$ cat src/rtl/wave_pkg.sv
// -----------------------------------------------------------------------------
// wave_pkg
// Shared definitions for the waveform frame packer: the default frame sync
// word, the frame sequencer state encoding and the header word positions.
// A frame on the USB side is:
//   SYNC_WORD, sequence number, payload length, payload[0..len-1], checksum
// -----------------------------------------------------------------------------
package wave_pkg;

  localparam logic [15:0] SYNC_WORD_DEF = 16'hA55A;

  // Position of each header word within a frame.
  localparam int unsigned HDR_IDX_SYNC = 0;
  localparam int unsigned HDR_IDX_SEQ  = 1;
  localparam int unsigned HDR_IDX_LEN  = 2;
  localparam int unsigned HDR_WORDS    = 3;

  typedef enum logic [2:0] {
    ST_IDLE     = 3'd0,
    ST_HDR_SYNC = 3'd1,
    ST_HDR_SEQ  = 3'd2,
    ST_HDR_LEN  = 3'd3,
    ST_PAYLOAD  = 3'd4,
    ST_CKSUM    = 3'd5
  } state_e;

endpackage

$ cat src/rtl/wave_frame_packer.sv
// -----------------------------------------------------------------------------
// wave_frame_packer
// Wraps a block of capture-FIFO words in a frame (sync, sequence number,
// length, payload, 16-bit additive checksum) and writes it to the USB FIFO.
//
// Ports:
//   i_clk, i_rst      system clock / asynchronous active-high reset
//   i_en              run enable; triggers are ignored while low
//   i_st              one-cycle frame start pulse
//   i_recv_count      payload words per frame, sampled on the accepted i_st
//   i_rd_empty        capture FIFO empty
//   i_rd_data         capture FIFO head word (show-ahead)
//   o_rd              capture FIFO pop (combinational)
//   i_full            USB FIFO full (sink keeps one word of slack)
//   o_wr, o_wr_data   registered USB FIFO write strobe and word
//   o_busy            high from the accepted i_st until the checksum is written
//   o_seq             sequence number of the most recently started frame
//   o_drop_cnt        saturating count of triggers rejected while busy
// -----------------------------------------------------------------------------
module wave_frame_packer
  import wave_pkg::*;
#(
  parameter logic [15:0] SYNC_WORD = SYNC_WORD_DEF,
  parameter int          DW        = 16
) (
  input  logic          i_clk,
  input  logic          i_rst,
  input  logic          i_en,
  input  logic          i_st,
  input  logic [15:0]   i_recv_count,
  input  logic          i_rd_empty,
  input  logic [DW-1:0] i_rd_data,
  output logic          o_rd,
  input  logic          i_full,
  output logic          o_wr,
  output logic [DW-1:0] o_wr_data,
  output logic          o_busy,
  output logic [15:0]   o_seq,
  output logic [15:0]   o_drop_cnt
);

  state_e        state_q, state_d;
  // Holds the latched length through the header, then counts down the
  // payload words still to be popped.
  logic [15:0]   rem_q,   rem_d;
  logic [DW-1:0] cksum_q, cksum_d;
  logic [15:0]   seq_q,   seq_d;
  logic [15:0]   drop_q,  drop_d;
  logic          busy_q,  busy_d;
  logic          wr_q,    wr_d;
  logic [DW-1:0] wr_data_q, wr_data_d;
  logic          rd;

  always_comb begin
    // NOTE: every signal written here gets a default first, so no path can
    // leave one unassigned and infer a latch.
    state_d   = state_q;
    rem_d     = rem_q;
    cksum_d   = cksum_q;
    seq_d     = seq_q;
    drop_d    = drop_q;
    busy_d    = busy_q;
    wr_d      = 1'b0;
    wr_data_d = wr_data_q;
    rd        = 1'b0;

    // Any trigger outside IDLE is rejected, including one arriving in the
    // same cycle the checksum is issued.
    if (i_st && i_en && (state_q != ST_IDLE) && (drop_q != 16'hFFFF)) begin
      drop_d = drop_q + 16'd1;
    end

    unique case (state_q)
      ST_IDLE: begin
        if (i_st && i_en) begin
          rem_d   = i_recv_count;
          seq_d   = seq_q + 16'd1;
          cksum_d = '0;
          busy_d  = 1'b1;
          state_d = ST_HDR_SYNC;
        end
      end

      ST_HDR_SYNC: begin
        if (!i_full) begin
          wr_d      = 1'b1;
          wr_data_d = SYNC_WORD[DW-1:0];
          state_d   = ST_HDR_SEQ;
        end
      end

      ST_HDR_SEQ: begin
        if (!i_full) begin
          wr_d      = 1'b1;
          wr_data_d = DW'(seq_q);
          state_d   = ST_HDR_LEN;
        end
      end

      ST_HDR_LEN: begin
        if (!i_full) begin
          wr_d      = 1'b1;
          wr_data_d = DW'(rem_q);
          state_d   = (rem_q == 16'd0) ? ST_CKSUM : ST_PAYLOAD;
        end
      end

      ST_PAYLOAD: begin
        rd = !i_rd_empty && !i_full && (rem_q != 16'd0);
        if (rd) begin
          wr_d      = 1'b1;
          wr_data_d = i_rd_data;
          cksum_d   = cksum_q + i_rd_data;
          rem_d     = rem_q - 16'd1;
          if (rem_q == 16'd1) begin
            state_d = ST_CKSUM;
          end
        end
      end

      ST_CKSUM: begin
        if (!i_full) begin
          wr_d      = 1'b1;
          wr_data_d = cksum_q;
          busy_d    = 1'b0;
          state_d   = ST_IDLE;
        end
      end

      default: state_d = ST_IDLE;
    endcase
  end

  // NOTE: sequential state uses non-blocking assignments only, so every
  // register samples the pre-edge value of the others.
  always_ff @(posedge i_clk or posedge i_rst) begin
    if (i_rst) begin
      state_q   <= ST_IDLE;
      rem_q     <= '0;
      cksum_q   <= '0;
      seq_q     <= 16'hFFFF;  // first frame after reset carries sequence 0
      drop_q    <= '0;
      busy_q    <= 1'b0;
      wr_q      <= 1'b0;
      wr_data_q <= '0;
    end else begin
      state_q   <= state_d;
      rem_q     <= rem_d;
      cksum_q   <= cksum_d;
      seq_q     <= seq_d;
      drop_q    <= drop_d;
      busy_q    <= busy_d;
      wr_q      <= wr_d;
      wr_data_q <= wr_data_d;
    end
  end

  assign o_rd       = rd;
  assign o_wr       = wr_q;
  assign o_wr_data  = wr_data_q;
  assign o_busy     = busy_q;
  assign o_seq      = seq_q;
  assign o_drop_cnt = drop_q;

endmodule

$ cat config.mk
export PLATFORM = ihp-sg13g2
export DESIGN_NAME = wave_frame_packer
export DESIGN_NICKNAME = d
export VERILOG_FILES = /design/src/rtl/wave_pkg.sv /design/src/rtl/wave_frame_packer.sv
export SDC_FILE = /design/constraint.sdc
export NUM_CORES = 1
export LEC_CHECK = 0
export BUFFER_PORTS_ARGS = -buffer_cell sg13g2_buf_4
export CORE_UTILIZATION = 52
export DETAILED_ROUTE_END_ITERATION = 8
export PLACE_DENSITY = 0.78
export SYNTH_ARGS = -nofsm -noshare
export SYNTH_HDL_FRONTEND = slang
export SYNTH_SLANG_ARGS = --single-unit
$ cat constraint.sdc
create_clock -name i_clk -period 1.8 [get_ports i_clk]
set_clock_uncertainty 0.1 [all_clocks]
set_input_delay 0.09 -clock i_clk [delete_from_list [all_inputs] [get_ports i_clk]]
set_output_delay 0.09 -clock i_clk [all_outputs]
set_load 0.01 [all_outputs]
==> flow_metrics.py <==
metrics = {
    "run_status": {
        "status": "finished with violations",
        "violations": "fanout limit, setup timing",
    },
    "critical_path": {
        "critical_path_arrival_ns": 1.94,
        "cp_max_fo": 4,
        "critPathLaunchType": "input pin",
        "cp_data_required_time_ns": 1.92,
        "path_class": "input pin to flop",
        "worst_setup_path_end_kind": "flop",
        "r2r_setup_slack_ns": -0.01,
    },
    "timing": {
        "hold_violations": 0,
        "worst_pin_slew_ns": 0.261,
        "period_needed_ns": 1.82,
        "setup_violations": 3,
        "period_share_pct": 101,
        "drv_slew": 0,
        "rsz0062_at_grt": "yes",
        "drv_fanout": 1,
        "setup_tns_ns": -0.0384,
        "hold_slack_ns": 0.0150,
        "relSlewSlack_pct": 89.6,
        "max_freq_mhz": 550,
        "setup_slack_ns": -0.0181,
    },
    "place": {
        "portBuffers": 88,
        "post-place-ws_ns": -0.0696,
        "place_congestion": 0.513,
        "dp_hpwl_um": 16000,
        "placed_area_um2": 10800,
    },
    "layout": {
        "antenna_cells": 0,
        "design_area_um2": 12100,
        "fin_nets": 839,
        "drive_above_1_share_pct": 19.9,
        "area_growth_pct": 29.4,
    },
    "power": {
        "power_mw": 7.90,
        "leakage_nw": 438,
        "ir_drop_mv": 8.13,
        "powerDensity_nw_per_um2": 652,
    },
    "routing": {
        "viasPerCell": 6.24,
        "drt_iter0_markers": 332,
        "drt_pre_antenna_iters": 5,
        "num_vias": 5058,
        "wire_per_inst_um": 25.7,
        "detail-route-antenna-nets": 0,
        "route.detailed.drc": 0,
        "routed_wl_um": 20800,
    },
    "synth": {
        "synth.area.top_cells": "dfrbpq_1 44%, o21ai_1 6.1%, xnor2_1 5.0%, a21oi_1 4.2%, nor2_1 4.1%",
        "synth-simple-area-share_pct": 22.0,
        "ys.flop_type": "dfrbpq_1",
        "synth_common_cells": "85 x dfrbpq_1, 63 x o21ai_1, 53 x nor2_1, 43 x a21oi_1, 43 x nand2_1",
        "synth_compound_area_share_pct": 18.2,
        "synth-xor-area-share_pct": 6.05,
        "synth_warnings": 1,
        "yosysTopAreaCell": "dfrbpq_1",
        "synth_cell_types": 37,
        "syn_avg_cell_area_um2": 15.5,
        "synth_comb_area_leader": "simple AND/OR/NAND/NOR gates",
        "synth_fp_nets": 641,
        "synth_area_um2": 9360,
        "synth_mux_area_share_pct": 2.52,
        "synth_top_area_share_pct": 44.5,
        "syn-instance-count": 603,
        "ys_seq_area_share_pct": 44.5,
        "synth.most_common_cell": "dfrbpq_1",
        "ys_ff_latch": 85,
    },
    "cts": {
        "clkTransAtPathRegs_ns": 0.03,
        "cts_max_level": 4,
        "clkLatencyLatePin_ns": 0.34,
        "clock_path_buffers": 2,
        "cts_tree": "done",
        "cts-root-buf": "buf_4",
        "clock-sinks": 85,
        "numCtsBuffers": 17,
    },
    "grt": {
        "use_metal4_pct": 0.207,
        "grt-busiest-layer": "Metal2",
        "grt.total_usage_pct": 9.70,
        "gr-usage-metal2_pct": 25.4,
        "grt_antenna_before_repair": 0,
        "grt_pass1_wl_um": 32000,
        "grt_pass1_vias": 4970,
        "grt.overflow.total": 0,
        "grt_use_metal3_pct": 14.5,
        "grt_max_degree": 17,
    },
    "floorplanning": {
        "start_util_pct": 52.8,
        "die_area_um2": 28600,
        "pin_count": 89,
        "rows": 35,
        "taps": 0,
        "chipHeight_um": 169,
        "core_area_um2": 17700,
        "die-width_um": 169,
    },
    "min_path": {
        "min_path_type": "input pin to flop",
    },
    "flow_run": {
        "cap_viol_max_count": 0,
    },
}
[logic make-up (layout without fill, tap and decap cells)]
family / count (synthesis) / after routing
compound gates: 165 / 165
xor+xnor: 39 / 39
buf+inv: 76 / 283
flops: 85 / 85
mux: 13 / 13
simple gates: 225 / 225
[sequential cells by signal, summed over array words and instances, names as in the netlist]
signal / cells
o_wr: 1
rem_q: 16
o_drop_cnt: 16
o_wr_data: 16
o_seq: 16
o_busy: 1
cksum_q: 16
state_q: 3
[critical path, stage by stage]
cell and delay (ns):
dlygate4sd3_1 0.36, buf_4 0.09, or2_1 0.13, a221oi_1 0.22, nor4_2 0.10, and3_2 0.13
nor3_2 0.15, nor4_2 0.09, or3_1 0.17, buf_1 0.08, nor3_2 0.11, and2_1 0.12
mux2_1 0.09
[what timing repair did]
action	CTS	global route
setup endpoints to repair	3	35
gates resized for setup	7	25
setup buffers	2	21
pin swaps	7	25
hold buffers	34	1
endpoints found under the hold margin	41	1
cloned	0	0
[cell usage in the layout (no fill, tap or decap), drive strengths merged, types with 16 or more instances in the layout]
cell type,count
o21ai,63
buf,203
nor3,25
xnor2,32
a22oi,22
a21o,21
and2,16
dlygate4sd3,35
inv,45
a21oi,44
dfrbpq,85
nand2,47
nor2,55
[metal layers]
layer / part of all wire [%] / wire, um / vias to the layer above
Metal1: - / - / 2556
Metal2: 53 / 11000 / 2299
Metal3: 42 / 8670 / 200
Metal5: 0.029 / 6 / -
Metal4: 5.3 / 1110 / 3
[report_power, final]
part	internal, mW	switching, mW
Combinational	1.31	1.47
Clock	0.689	0.509
Sequential	3.50	0.422
[path summary, 6_finish.rpt]
check	from	to	depth (start not counted)
worst max-delay path	i_rd_data[1]	cksum_q[13]	13
min in group asynchronous	i_rst	rem_q[15]	3
worst min register to register	o_drop_cnt[9]	o_drop_cnt[9]	1
max in group asynchronous	i_rst	cksum_q[9]	5
worst min-delay path	i_rd_data[7]	cksum_q[7]	4
worst max register to register	cksum_q[1]	cksum_q[13]	11
[final cells by class]
cell class                 instances  area (um2)
inverter                          34         192
multi-input combinational        442        4680
clock inverter                    11        59.9
sequential                        85        4170
timing repair buffer             221        2620
fill                             858        5600
clock buffer                      17         392
[metrics by stage]
stage / util, % / std cells
4_1_cts: 66.8 / 788
5_1_grt: 68.4 / 810
3_3_place_gp: 60.8 / 724
3_5_place_dp: 60.8 / 724
2_1_floorplan: - / 603
6_report: 68.4 / 810
Power figures use the tool's default switching activity.
